==> config.mk <==
export PLATFORM = ihp-sg13g2
export DESIGN_NAME = minaret_fetch
export DESIGN_NICKNAME = d
export VERILOG_FILES = /design/src/rtl/minaret_fetch.sv
export SDC_FILE = /design/constraint.sdc
export NUM_CORES = 1
export LEC_CHECK = 0
export ABC_AREA = 1
export BUFFER_PORTS_ARGS = -buffer_cell sg13g2_buf_2
export CAP_MARGIN = 40
export CORE_ASPECT_RATIO = 1.1
export CORE_MARGIN = 20
export CORE_UTILIZATION = 45
export DETAILED_ROUTE_END_ITERATION = 10
export GPL_TIMING_DRIVEN = 0
export HOLD_SLACK_MARGIN = 0.12
export PLACE_DENSITY = 0.76
export SLEW_MARGIN = 5
export SYNTH_ARGS = -nofsm -noshare
export SYNTH_HDL_FRONTEND = slang
export SYNTH_SLANG_ARGS = --single-unit
==> constraint.sdc <==
create_clock -name clk -period 6.9 [get_ports clk]
set_clock_uncertainty 0.15 [all_clocks]
set_input_delay 0.69 -clock clk [delete_from_list [all_inputs] [get_ports clk]]
set_output_delay 0.69 -clock clk [all_outputs]
set_load 0.02 [all_outputs]
==> src/rtl/minaret_fetch.sv <==
// Instruction fetch unit: issues sequential word fetches under a credit limit, buffers returned
// words in a small FIFO and hands them to the core. Redirects flush the buffer and discard
// responses that were already in flight.
module minaret_fetch #(
    parameter logic [31:0] RESET_PC   = 32'h0000_0000,
    parameter int unsigned FIFO_DEPTH = 4
) (
    input  logic        clk,
    input  logic        reset,
    output logic        imem_req_valid,
    input  logic        imem_req_ready,
    output logic [31:0] imem_req_addr,
    input  logic        imem_resp_valid,
    input  logic [31:0] imem_resp_data,
    input  logic        imem_resp_err,
    output logic        inst_valid,
    input  logic        inst_ready,
    output logic [31:0] inst,
    output logic [31:0] inst_pc,
    output logic        inst_fault,
    input  logic        redirect_valid,
    input  logic [31:0] redirect_pc
);

    localparam int unsigned PtrW = $clog2(FIFO_DEPTH);
    localparam int unsigned CntW = PtrW + 1;
    localparam logic [CntW:0] DepthLimit = FIFO_DEPTH[CntW:0];

    typedef enum logic [0:0] {StFetch, StHalted} state_e;

    state_e          state_q, state_d;
    logic [31:0]     fetch_pc_q, fetch_pc_d;
    logic [31:0]     resp_pc_q, resp_pc_d;
    logic [CntW-1:0] outstanding_q, outstanding_d;
    logic [CntW-1:0] drop_q, drop_d;
    logic [CntW-1:0] count_q, count_d;
    logic [PtrW-1:0] wr_ptr_q, wr_ptr_d;
    logic [PtrW-1:0] rd_ptr_q, rd_ptr_d;

    logic [31:0]           data_mem_q [FIFO_DEPTH];
    logic [31:0]           pc_mem_q   [FIFO_DEPTH];
    logic [FIFO_DEPTH-1:0] err_mem_q;

    logic [CntW:0]   credit_sum;
    logic [CntW-1:0] outstanding_after;
    logic            req_fire;
    logic            enq;
    logic            deq;
    logic [31:0]     redirect_aligned;

    // Request credit, handshakes and FIFO head presentation
    always_comb begin
        credit_sum       = {1'b0, outstanding_q} + {1'b0, count_q};
        // Held low while reset is asserted: the registers sit at values that would otherwise
        // allow a request.
        imem_req_valid   = !reset && (state_q == StFetch) && !redirect_valid &&
                           (credit_sum < DepthLimit);
        imem_req_addr    = fetch_pc_q;
        req_fire         = imem_req_valid && imem_req_ready;
        inst_valid       = (count_q != '0);
        deq              = inst_valid && inst_ready;
        // A response in the redirect cycle is stale; so is anything arriving while halted.
        enq              = imem_resp_valid && !redirect_valid && (drop_q == '0) &&
                           (state_q == StFetch);
        redirect_aligned = {redirect_pc[31:2], 2'b00};
        inst             = inst_valid ? data_mem_q[rd_ptr_q] : '0;
        inst_pc          = inst_valid ? pc_mem_q[rd_ptr_q] : '0;
        inst_fault       = inst_valid ? err_mem_q[rd_ptr_q] : 1'b0;
    end

    // Next-state for PCs, counters, FIFO pointers and fetch state
    always_comb begin
        state_d           = state_q;
        fetch_pc_d        = fetch_pc_q;
        resp_pc_d         = resp_pc_q;
        drop_d            = drop_q;
        wr_ptr_d          = wr_ptr_q;
        rd_ptr_d          = rd_ptr_q;
        outstanding_after = outstanding_q + CntW'(req_fire) - CntW'(imem_resp_valid);
        outstanding_d     = outstanding_after;
        count_d           = count_q + CntW'(enq) - CntW'(deq);

        if (req_fire) begin
            fetch_pc_d = fetch_pc_q + 32'd4;
        end
        if (enq) begin
            resp_pc_d = resp_pc_q + 32'd4;
            wr_ptr_d  = wr_ptr_q + 1'b1;
            if (imem_resp_err) begin
                state_d = StHalted;
            end
        end
        if (deq) begin
            rd_ptr_d = rd_ptr_q + 1'b1;
        end
        if (imem_resp_valid && (drop_q != '0)) begin
            drop_d = drop_q - 1'b1;
        end

        // Redirect overrides everything: every request still in flight becomes stale.
        if (redirect_valid) begin
            state_d    = StFetch;
            fetch_pc_d = redirect_aligned;
            resp_pc_d  = redirect_aligned;
            drop_d     = outstanding_after;
            count_d    = '0;
            wr_ptr_d   = '0;
            rd_ptr_d   = '0;
        end
    end

    // Control state with asynchronous reset
    always_ff @(posedge clk or posedge reset) begin
        if (reset) begin
            state_q       <= StFetch;
            fetch_pc_q    <= RESET_PC;
            resp_pc_q     <= RESET_PC;
            outstanding_q <= '0;
            drop_q        <= '0;
            count_q       <= '0;
            wr_ptr_q      <= '0;
            rd_ptr_q      <= '0;
        end else begin
            state_q       <= state_d;
            fetch_pc_q    <= fetch_pc_d;
            resp_pc_q     <= resp_pc_d;
            outstanding_q <= outstanding_d;
            drop_q        <= drop_d;
            count_q       <= count_d;
            wr_ptr_q      <= wr_ptr_d;
            rd_ptr_q      <= rd_ptr_d;
        end
    end

    // Buffer storage; contents are only visible while count_q marks them valid
    always_ff @(posedge clk) begin
        if (enq) begin
            data_mem_q[wr_ptr_q] <= imem_resp_err ? 32'h0 : imem_resp_data;
            pc_mem_q[wr_ptr_q]   <= resp_pc_q;
            err_mem_q[wr_ptr_q]  <= imem_resp_err;
        end
    end

endmodule

-- Word-level counts from Yosys, hierarchy flattened
Memory sizes are Yosys's and may differ from the RTL's.
Cells that the tools add are included.
- bits in registers: 82
- RAM bits: 256
- input bits: 71
- output and inout bits: 99
- memories: 2
- add/subtract/negate cells: 10
- magnitude comparators: 4
- mux-type cells: 25
- bitwise logic cells: 1
- reduce and logical (&&, ||, !) cells: 21
- memories (memory ; depth ; width ; read ports ; clocked after Yosys merged registers in ; write ports ; RTL line ; source):
    data_mem_q ; 4 ; 32 ; 1 ; 0 ; 1 ; 40 ; logic [31:0] data_mem_q [FIFO_DEPTH];
    pc_mem_q ; 4 ; 32 ; 1 ; 0 ; 1 ; 41 ; logic [31:0] pc_mem_q [FIFO_DEPTH];
- operators by type and width (kind ; count):
    32-bit two-way mux ; 7
    32-bit by 3-bit adder with 32-bit output, second input constant ; 2
    1-bit logical AND ; 10
    2-bit nonzero test ; 5
    3-bit two-way mux ; 3
    1-bit two-way mux ; 8
    2-bit two-way mux ; 4
    3-bit by 1-bit adder with 3-bit output ; 2
    2-bit by 3-bit less-than comparator with 1-bit output, second input constant ; 2
    3-bit nonzero test ; 2
    3-bit by 1-bit subtractor with 3-bit output ; 2
    2-bit by 1-bit adder with 2-bit output, second input constant ; 2
    3-bit by 3-bit adder with 4-bit output ; 1
    4-bit bitwise mux ; 1
    4-bit by 3-bit less-than comparator with 1-bit output, second input constant ; 1
    3-bit logical NOT ; 1
    3-bit by 1-bit subtractor with 3-bit output, second input constant ; 1
    1-bit binary-select mux with 2-bit select ; 1
    1-bit demux with 2-bit select ; 1
    2-bit by 1-bit greater-or-equal comparator with 1-bit output, second input constant ; 1
    1-bit logical NOT ; 2
    2-bit AND reduction ; 1
    1-bit inverter ; 1

-- Longest topological paths before layout
Gate-level depths: netlist (run 1).
- word-level depth: 8
- gate-level depth with buffers: 16
- gate-level depth less buffers: 16

-- Worst setup path before layout (run 1)
No wires, ideal clock.
- kind: register -> register
- start: register fetch_pc_q[2] (netlist: imem_req_addr[2])
- end: register fetch_pc_q[31] (netlist: imem_req_addr[31])
- arrival time: 2.317 ns
- path slack: 4.314 ns
- stages on the path, launching flop included: 17
- path buffers: 0
- path through: dfrbpq_1 > nand2_2 > nor3_2 > nand4_1 > nor3_2 > nand4_1 > nor3_2 > nand4_1 > nor3_2 > nand3_1 > nor3_2 > nand3_1 > nor3_2 > nand2_2 > nand2_2 > nand3_1 > nand2_1
- cells in the longest elaborated chain, start to end: 3
- RTL lines (item ; RTL line ; source):
    start: declaration ; 32 ; logic [31:0] fetch_pc_q, fetch_pc_d;
    start signal: assignment ; 125 ; fetch_pc_q <= fetch_pc_d;
    32-bit by 3-bit adder with 32-bit output ; 84 ; fetch_pc_d = fetch_pc_q + 32'd4;
    32-bit two-way mux ; 83 ; if (req_fire) begin
    32-bit two-way mux ; 101 ; if (redirect_valid) begin
No other way between the ends. The select of a mux whose other input is x is not followed.
A chain may end at the register's enable or synchronous reset.

-- Worst setup path after layout (run 1)
Same ends and word-level chain as after synthesis.

==> results of run 1 <==
layer usage:
layer   share of wire  routed length (um)
Metal4          0.057                4070
Metal3           0.43               31000
Metal5        0.00053                  38
Metal2           0.51               36600
layout make-up:
cell class              count  area, sq um
flip-flops and latches    326        16000
clock inverters             1         7.26
inverters                 202         1100
clock buffers              57         2390
repair buffers            301         2480
fillers                  3373        27200
plain buffers             137         1010
multi-input cells        1223        10800
tie cells                 256         1860
sequential cells by signal (all words and copies together) (netlist names):
name           count
wr_ptr_q           2
data_mem_q       128
rd_ptr_q           2
pc_mem_q         120
outstanding_q      3
count_q            3
err_mem_q          4
imem_req_addr     30
drop_q             3
state_q            1
resp_pc_q         30
critical path: stages (launching register included):
cell and delay (ns):
dfrbpq_1 0.25, nand2_2 0.10, nor3_2 0.16, nand4_1 0.25, nor3_2 0.19, nand4_1 0.31
nor3_2 0.19, nand4_1 0.31, nor3_2 0.20, nand3_1 0.21, nor3_2 0.16, nand3_1 0.20
nor3_2 0.18, nand3_1 0.13, nand3_1 0.07, nand2_1 0.06
power groups by stage:
stage	clock (W)	sequential [W]	combinational, W
after global placement	0	0.00315	0.00140
final	0.00167	0.00315	0.00151
after CTS	0.00167	0.00315	0.00152
after detailed placement	0	0.00316	0.00150
after floorplan	0	0.00314	0.000871
after global routing	0.00173	0.00317	0.00166
synthesized netlist by cell type, types with 4 or more instances:
master / count / area, sq um
a21oi_1: 282 / 2560
a22oi_1: 34 / 369
buf_1: 136 / 987
dfrbpq_1: 326 / 16000
inv_1: 199 / 1080
nand2_1: 265 / 1920
nand2_2: 5 / 54.4
nand2b_1: 68 / 617
nand3_1: 62 / 562
nand3b_1: 5 / 63.5
nand4_1: 7 / 76.2
nor2_1: 116 / 842
nor2b_1: 4 / 36.3
nor3_1: 11 / 99.8
nor3_2: 12 / 196
o21ai_1: 312 / 2830
xnor2_1: 27 / 392
xor2_1: 4 / 58.1
worst paths after layout:
path | startpoint | end | slack [ns] | depth (start not counted)
max in group asynchronous | reset | imem_req_addr[11] | 5.34 | 5
max reg2reg | imem_req_addr[2] | imem_req_addr[31] | 3.68 | 15
max | imem_req_addr[2] | imem_req_addr[31] | 3.68 | 15
min reg2reg | pc_mem_q[1][29] | pc_mem_q[1][29] | 0.14 | 2
min in group asynchronous | reset | rd_ptr_q[0] | 0.65 | 3
min | pc_mem_q[1][29] | pc_mem_q[1][29] | 0.14 | 2
cell usage in the layout, fill, tap and decap left out:
cell      instances
dfrbpq_1        326
o21ai_1         312
a21oi_1         282
buf_1           274
nand2_1         265
tiehi           252
inv_1           199
buf_2           163
nor2_1          116
nand2b_1         68
nand3_1          62
buf_16           48
a22oi_1          34
xnor2_1          27
nor3_2           12
nor3_1           11
buf_8            10
nand4_1           7
nand2_2           5
nand3b_1          5
inv_2             4
nor2b_1           4
xor2_1            4
tielo             4
nor4_1            2
a21o_1            2
nand2b_2          2
and2_1            1
and3_1            1
or2_2             1
cells by family after synthesis:
family	after synthesis	share of synthesized area
flops	326	0.553
buf+inv	339	0.0732
xor+xnor	31	0.0156
compound gates	630	0.200
other cells	2	0.000502
simple gates	562	0.158
metrics by stage:
stage                      util  cell area (sq um)  hold slack, ns
after floorplan               -              30700           0.116
after global placement    0.513              32200           0.125
after detailed placement  0.528              33200           0.129
after CTS                 0.566              35600           0.137
after global routing      0.567              35600           0.149
final                     0.567              35600           0.137
==> results_dict.tcl, run 1 <==
set metrics [dict create \
    status "finished clean" \
    drc_errors 0 \
    ir_drop_mv 6.50 \
    core_area_sq_um 62800 \
    clk_pin_slew_ns 0.03 \
    hp-class "reg -> reg" \
    use_metal4 0.00477 \
    cts_root_buf "buf_8" \
    nWellTaps 0 \
    track_usage 0.107 \
    synth-seq-cells 326 \
    cts_resized 0 \
    viasPerCell 6.00 \
    routabilityCongestion 0.532 \
    combPwrFrac 0.238 \
    syn2layout_area_growth_pct 23.3 \
    p_int_w 0.00464 \
    hold_viol_final 0 \
    p_sw_frac 0.266 \
    grt_pass1_wl_um 108000 \
    cellLeakagePower_nw 1910 \
    min_period_ns 3.22 \
    hold_buffers 0 \
    postCtsSetupRepairBufs 0 \
    p_sw_w 0.00169 \
    place_inst 2444 \
    seqPwrFrac 0.498 \
    seq_area_frac_synth 0.553 \
    initial_core_util 0.460 \
    netlist_area_sq_um 28900 \
    clkSinkCount 326 \
    yosys_warnings 1 \
    pwr-share-clk 0.264 \
    first_iter_violations 951 \
    nNetsFinal 2568 \
    use_metal2 0.272 \
    tightest_slew_ns 0.320 \
    first_pass_iters 5 \
    layout-drive-gt1-share 0.0979 \
    tritoncts "built" \
    dp_hpwl_um 56400 \
    overflow 0 \
    die_w_um 282 \
    start_kind "flip-flop" \
    worstPathRequired_ns 6.95 \
    rsz0062_at_grt "false" \
    syn_inst 1890 \
    die-area_sq_um 86100 \
    cts_buffers 50 \
    pwr_density_cell_nw_per_um2 178 \
    grt_start_max_net_pins 11 \
    stdcell_count 2503 \
    arrival_ns 3.28 \
    grt_pass1_vias 15000 \
    numPortBuffers 163 \
    place_ws_ns 3.60 \
    slew_headroom 0.872 \
    synthFlopType "dfrbpq_1" \
    rows 69 \
    p_total_w 0.00633 \
    cp-end-kind "flip-flop" \
    drv_fanout 0 \
    vias 15000 \
    drv_slew 0 \
    ant_nets 0 \
    wirelength_um 71700 \
    synth_cell_types 28 \
    setup_tns_ns 0 \
    die_y_um 306 \
    clock_path_buffers 3 \
    busiest_layer "Metal2" \
    clock_latency_ns 0.32 \
    finalWorstSetupSlack_ns 3.68 \
    wire_per_inst_um 28.6 \
    finalSetupViolCount 0 \
    timing.final.crit_share 0.467 \
    io_pins 170 \
    diodes 0 \
    postSynthAreaPerCell_sq_um 15.3 \
    max_freq_mhz 310 \
    worst-path-max-fanout 5 \
    htree_levels 3 \
    worstSetupPathType "reg -> reg" \
    max_cap_viol_count 0 \
    use_metal3 0.163 \
    antenna_found_initial 0 \
]
(Power assumes the default switching activity.)
==> run 2, diff against run 1 <==
Clock period 6.9 ns to 3.3 ns, I/O delays scaled along.
==> results_dict.tcl, run 2 (same netlist as run 1, synthesis figures left out) <==
set metrics [dict create \
    status "finished clean" \
    pwr_density_cell_nw_per_um2 362 \
    drt-metal2-wl_um 36900 \
    grt_start_max_net_pins 11 \
    routabilityCongestion 0.532 \
    wirelength_um 72900 \
    final_common_cell "dfrbpq_1" \
    syn2layout_area_growth_pct 27.1 \
    dp_hpwl_um 56400 \
    path_common_cell "nor3_2" \
    first_iter_violations 1012 \
    initial_core_util 0.460 \
    cp_slowest_stage_delay_ns 0.27 \
    final_cell_mix "326 x dfrbpq_1, 312 x o21ai_1, 282 x a21oi_1" \
    io_pins 170 \
    drc_errors 0 \
    rsz0062_at_grt "false" \
    cts_resized 0 \
    max_cap_viol_count 0 \
    die-area_sq_um 86100 \
    worstHoldStart "pc_mem_q[1][10]" \
    clock_path_buffers 3 \
    crit_slowest_cell "dfrbpq_1" \
    timing.final.crit_share 0.912 \
    ant_nets 0 \
    rows 69 \
    start_kind "flip-flop" \
    final_util 0.584 \
    core_area_sq_um 62800 \
    clk_pin_slew_ns 0.03 \
    place_inst 2444 \
    drv_slew 0 \
    first_pass_iters 5 \
    hold_viol_final 0 \
    wire_per_inst_um 28.3 \
    antenna_found_initial 0 \
    cellLeakagePower_nw 1880 \
    ir_drop_mv 13.8 \
    wl_metal3_um 31200 \
    nWellTaps 0 \
    cts_buffers 50 \
    cp_cell_sequence "nand2_2, nor3_2, nand4_1, nor3_2, nand4_1, nor3_2, nand4_1, buf_2, nor3_2, nand3_1, nor3_2, nand3_1, nor3_2, nand2_2, nand2_1, nand3_1, nand2_1" \
    top_regs "data_mem_q: 128 flops, pc_mem_q: 120 flops" \
    worstSetupPathType "reg -> reg" \
    viasPerCell 5.98 \
    metal4RoutedLength_um 4730 \
    tightest_slew_ns 0.321 \
    finalSetupViolCount 0 \
    slew_headroom 0.872 \
    grt_pass1_vias 15200 \
    numPortBuffers 163 \
    clock_latency_ns 0.32 \
    cp-end-kind "flip-flop" \
    htree_levels 3 \
    critPathLaunch "resp_pc_q[2]" \
    diodes 0 \
    tritoncts "built" \
    stdcell_count 2574 \
    max_freq_mhz 332 \
    die_y_um 306 \
    setup_tns_ns 0 \
    track_usage 0.108 \
    grt_pass1_wl_um 110000 \
    nNetsFinal 2639 \
    overflow 0 \
    die_w_um 282 \
    worstPathRequired_ns 3.35 \
    clkSinkCount 326 \
    layout-drive-gt1-share 0.0963 \
    arrival_ns 3.06 \
    worst-path-max-fanout 5 \
    vias 15400 \
    largest_register "data_mem_q" \
    r2r-start "resp_pc_q[2]" \
    fillers 3261 \
    min_period_ns 3.01 \
    drv_fanout 0 \
    cts_root_buf "buf_8" \
    hp-class "reg -> reg" \
    largest_register_ffs 128 \
]
[run 2: through the flow]
step	setup WS (ns)	instance area (sq um)	total power [W]	hold WS (ns)
after floorplan	0.714	30700	0.00839	0.116
after global placement	0.321	32200	0.00952	0.125
after detailed placement	0.174	33200	0.00975	0.129
after CTS	0.159	36600	0.0133	0.124
after global routing	0.0485	36700	0.0138	0.143
final	0.290	36700	0.0133	0.138
[run 2: layer usage]
layer	up-vias	share of wire	track usage
Metal5	-	0	0
Metal4	0	0.065	0.00563
Metal3	636	0.43	0.163
Metal2	7130	0.51	0.278
Metal1	7619	-	-
[run 2: worst max-delay path: cells and delay by family, from the launching register on]
family	cells	cell delay, ns
and+or+nand+nor	16	2.36
buffers and inverters	1	0.12
DFF	1	0.27
[run 2: path summary, 6_finish.rpt]
| check | endpoint | slack (ns) | cells past startpoint |
|---|---|---|---|
| worst max-delay path | resp_pc_q[31] | 0.29 | 17 |
| worst min-delay path | pc_mem_q[1][10] | 0.14 | 2 |
| worst max register to register | resp_pc_q[31] | 0.29 | 17 |
| worst min register to register | pc_mem_q[1][10] | 0.14 | 2 |
| max in group asynchronous | imem_req_addr[11] | 2.06 | 5 |
| min in group asynchronous | rd_ptr_q[1] | 0.31 | 3 |
[run 2: repair_timing]
item,in CTS,in global routing
hold endpoints to repair,122,0
setup buffers,0,8
hold buffers,63,0
endpoints found under the setup margin,0,8
[run 2: where the power goes]
part / internal [W] / switching (W) / total (W)
combinational: 0.00113 / 0.00208 / 0.00320
sequential: 0.00632 / 0.000268 / 0.00659
clock: 0.00230 / 0.00119 / 0.00349
total: 0.00975 / 0.00353 / 0.0133
[run 2: area by class of cell]
type,instances,area [sq um],share of cell area
clock inverter,1,7.26,0.000198
clock buffer,57,2390,0.0651
inverter,202,1100,0.0301
tie,256,1860,0.0506
buffer,137,1010,0.0275
timing repair buffer,372,3580,0.0975
multi-input combinational,1223,10800,0.294
sequential,326,16000,0.435
==> run 3, diff against run 2 <==
Settings changed: PLACE_DENSITY 0.76 to 0.73, REMOVE_ABC_BUFFERS from default to 1, TNS_END_PERCENT from default to 100.
==> results_dict.tcl, run 3 (same netlist as run 1, synthesis figures left out) <==
set metrics [dict create \
    status "finished clean" \
    diodes 0 \
    wire_per_inst_um 26.9 \
    max_cap_viol_count 0 \
    syn2layout_area_growth_pct 26.0 \
    drv_slew 0 \
    path_common_cell "nor3_2" \
    seqPwrFrac 0.500 \
    min_period_ns 3.09 \
    top_regs "data_mem_q: 128 flops, pc_mem_q: 120 flops" \
    cp_slowest_stage_delay_ns 0.26 \
    worst-path-max-fanout 5 \
    combPwrFrac 0.233 \
    crit_slowest_cell "nand3_1" \
    cts_root_buf "buf_8" \
    grt_pass1_wl_um 104000 \
    nWellTaps 0 \
    grt_pass1_vias 14800 \
    vias 14800 \
    fin_area_sq_um 36400 \
    initial_core_util 0.460 \
    critPathTopFamily "simple AND/OR/NAND/NOR gates" \
    timing.final.crit_share 0.935 \
    cp.buffers_inverters 4 \
    finalWorstSetupSlack_ns 0.214 \
    pwr_density_cell_nw_per_um2 362 \
    dp_hpwl_um 51000 \
    clkSinkCount 326 \
    overflow 0 \
    viasPerCell 5.88 \
    arrival_ns 3.14 \
    cellLeakagePower_nw 1870 \
    tritoncts "built" \
    first_pass_iters 5 \
    final_common_cell "dfrbpq_1" \
    worstPathRequired_ns 3.36 \
    numPortBuffers 163 \
    htree_levels 3 \
    hp-class "reg -> reg" \
    final_cell_mix "326 x dfrbpq_1, 312 x o21ai_1, 282 x a21oi_1" \
    rows 69 \
    drt-metal2-wl_um 34300 \
    first_iter_violations 828 \
    final_util 0.579 \
    grt_start_max_net_pins 9 \
    drv_fanout 0 \
    worstSetupPathType "reg -> reg" \
    ir_drop_mv 6.50 \
    largest_register "data_mem_q" \
    wirelength_um 68000 \
    hold_viol_final 0 \
    die_y_um 306 \
    post_dp_cell_area_sq_um 32800 \
    cp-end-kind "flip-flop" \
    antenna_found_initial 0 \
    max_freq_mhz 324 \
    cp_cell_sequence "nand2_2, nor3_2, nand4_1, buf_4, nor3_2, nand4_1, buf_2, nor3_2, nand4_1, buf_2, nor3_2, nand3_1, nor3_2, nand3_1, buf_4, nor3_2, nand2_2, nand2_1, nand3_1, nand2_1" \
    routabilityCongestion 0.545 \
    p_sw_frac 0.261 \
    cts_buffers 50 \
    clk_pin_slew_ns 0.03 \
    p_sw_w 0.00343 \
    nNetsFinal 2591 \
    io_pins 170 \
    holdWs_ns 0.133 \
    start_kind "flip-flop" \
    clock_path_buffers 3 \
    place_ws_ns -0.364 \
    p_int_w 0.00972 \
    tightest_slew_ns 0.315 \
    pwr-share-clk 0.267 \
    largest_register_ffs 128 \
    ant_nets 0 \
    layout-drive-gt1-share 0.102 \
    die-area_sq_um 86100 \
    metal4RoutedLength_um 2740 \
    die_w_um 282 \
    core_area_sq_um 62800 \
    drc_errors 0 \
    p_total_w 0.0132 \
    clock_latency_ns 0.33 \
    wl_metal3_um 30900 \
    slew_headroom 0.874 \
    finalSetupViolCount 0 \
    track_usage 0.102 \
]
==> run 3: cell types whose count changed in the layout (fill, tap and decap cells not counted), sizes merged <==
cell	previous run	this run
dlygate4sd3	63	62
buf	503	456
==> run 3: worst paths after layout <==
kind / startpoint / end / slack, ns / cells past startpoint
max: resp_pc_q[2] / resp_pc_q[31] / 0.21 / 20
min in group asynchronous: reset / resp_pc_q[27] / 0.27 / 3
min reg2reg: pc_mem_q[1][5] / pc_mem_q[1][5] / 0.13 / 2
max reg2reg: resp_pc_q[2] / resp_pc_q[31] / 0.21 / 20
min: pc_mem_q[1][5] / pc_mem_q[1][5] / 0.13 / 2
max in group asynchronous: reset / imem_req_addr[17] / 2.14 / 5
==> run 3: cell type report <==
type | count | area, sq um
clock inverters | 1 | 7.26
multi-input cells | 1223 | 10800
clock buffers | 57 | 2390
fillers | 3367 | 26500
inverters | 202 | 1100
repair buffers | 461 | 4260
flip-flops and latches | 326 | 16000
tie cells | 256 | 1860
==> run 3: per-stage QoR <==
step	cells	setup TNS [ns]
2_1_floorplan	2007	-527.13
3_3_place_gp	2170	-1797.48
3_5_place_dp	2390	-9.97
4_1_cts	2515	0
5_1_grt	2526	-0.0178
6_report	2526	0
==> run 3: repair_timing <==
item | in CTS | in global routing
resized for setup | 1 | 4
hold endpoints to repair | 150 | 0
hold buffers | 62 | 0
setup buffers | 5 | 13
setup endpoints to repair | 17 | 33
pin swaps | 3 | 8
==> run 3: worst min-delay path, delay by kind of cell, from the launching register on <==
family,cells,cell delay [ns]
AOI/OAI and AO/OA,1,0.04
DFF,1,0.17
and+or+nand+nor,1,0.04
==> run 3: power by group through the flow <==
stage	clock [W]	sequential [W]	combinational (W)
after floorplan	0	0.00660	0.00184
final	0.00351	0.00658	0.00306
after global placement	0	0.00667	0.00258
after detailed placement	0	0.00662	0.00301
after global routing	0.00366	0.00663	0.00342
after CTS	0.00352	0.00658	0.00309
==> run 3: routing by layer <==
| layer | track usage | vias to the layer above | share of wire |
|---|---|---|---|
| Metal1 | - | 7518 | - |
| Metal2 | 0.249 | 6925 | 0.51 |
| Metal3 | 0.166 | 405 | 0.45 |
| Metal4 | 0.00166 | 0 | 0.040 |
| Metal5 | 0 | - | 0 |
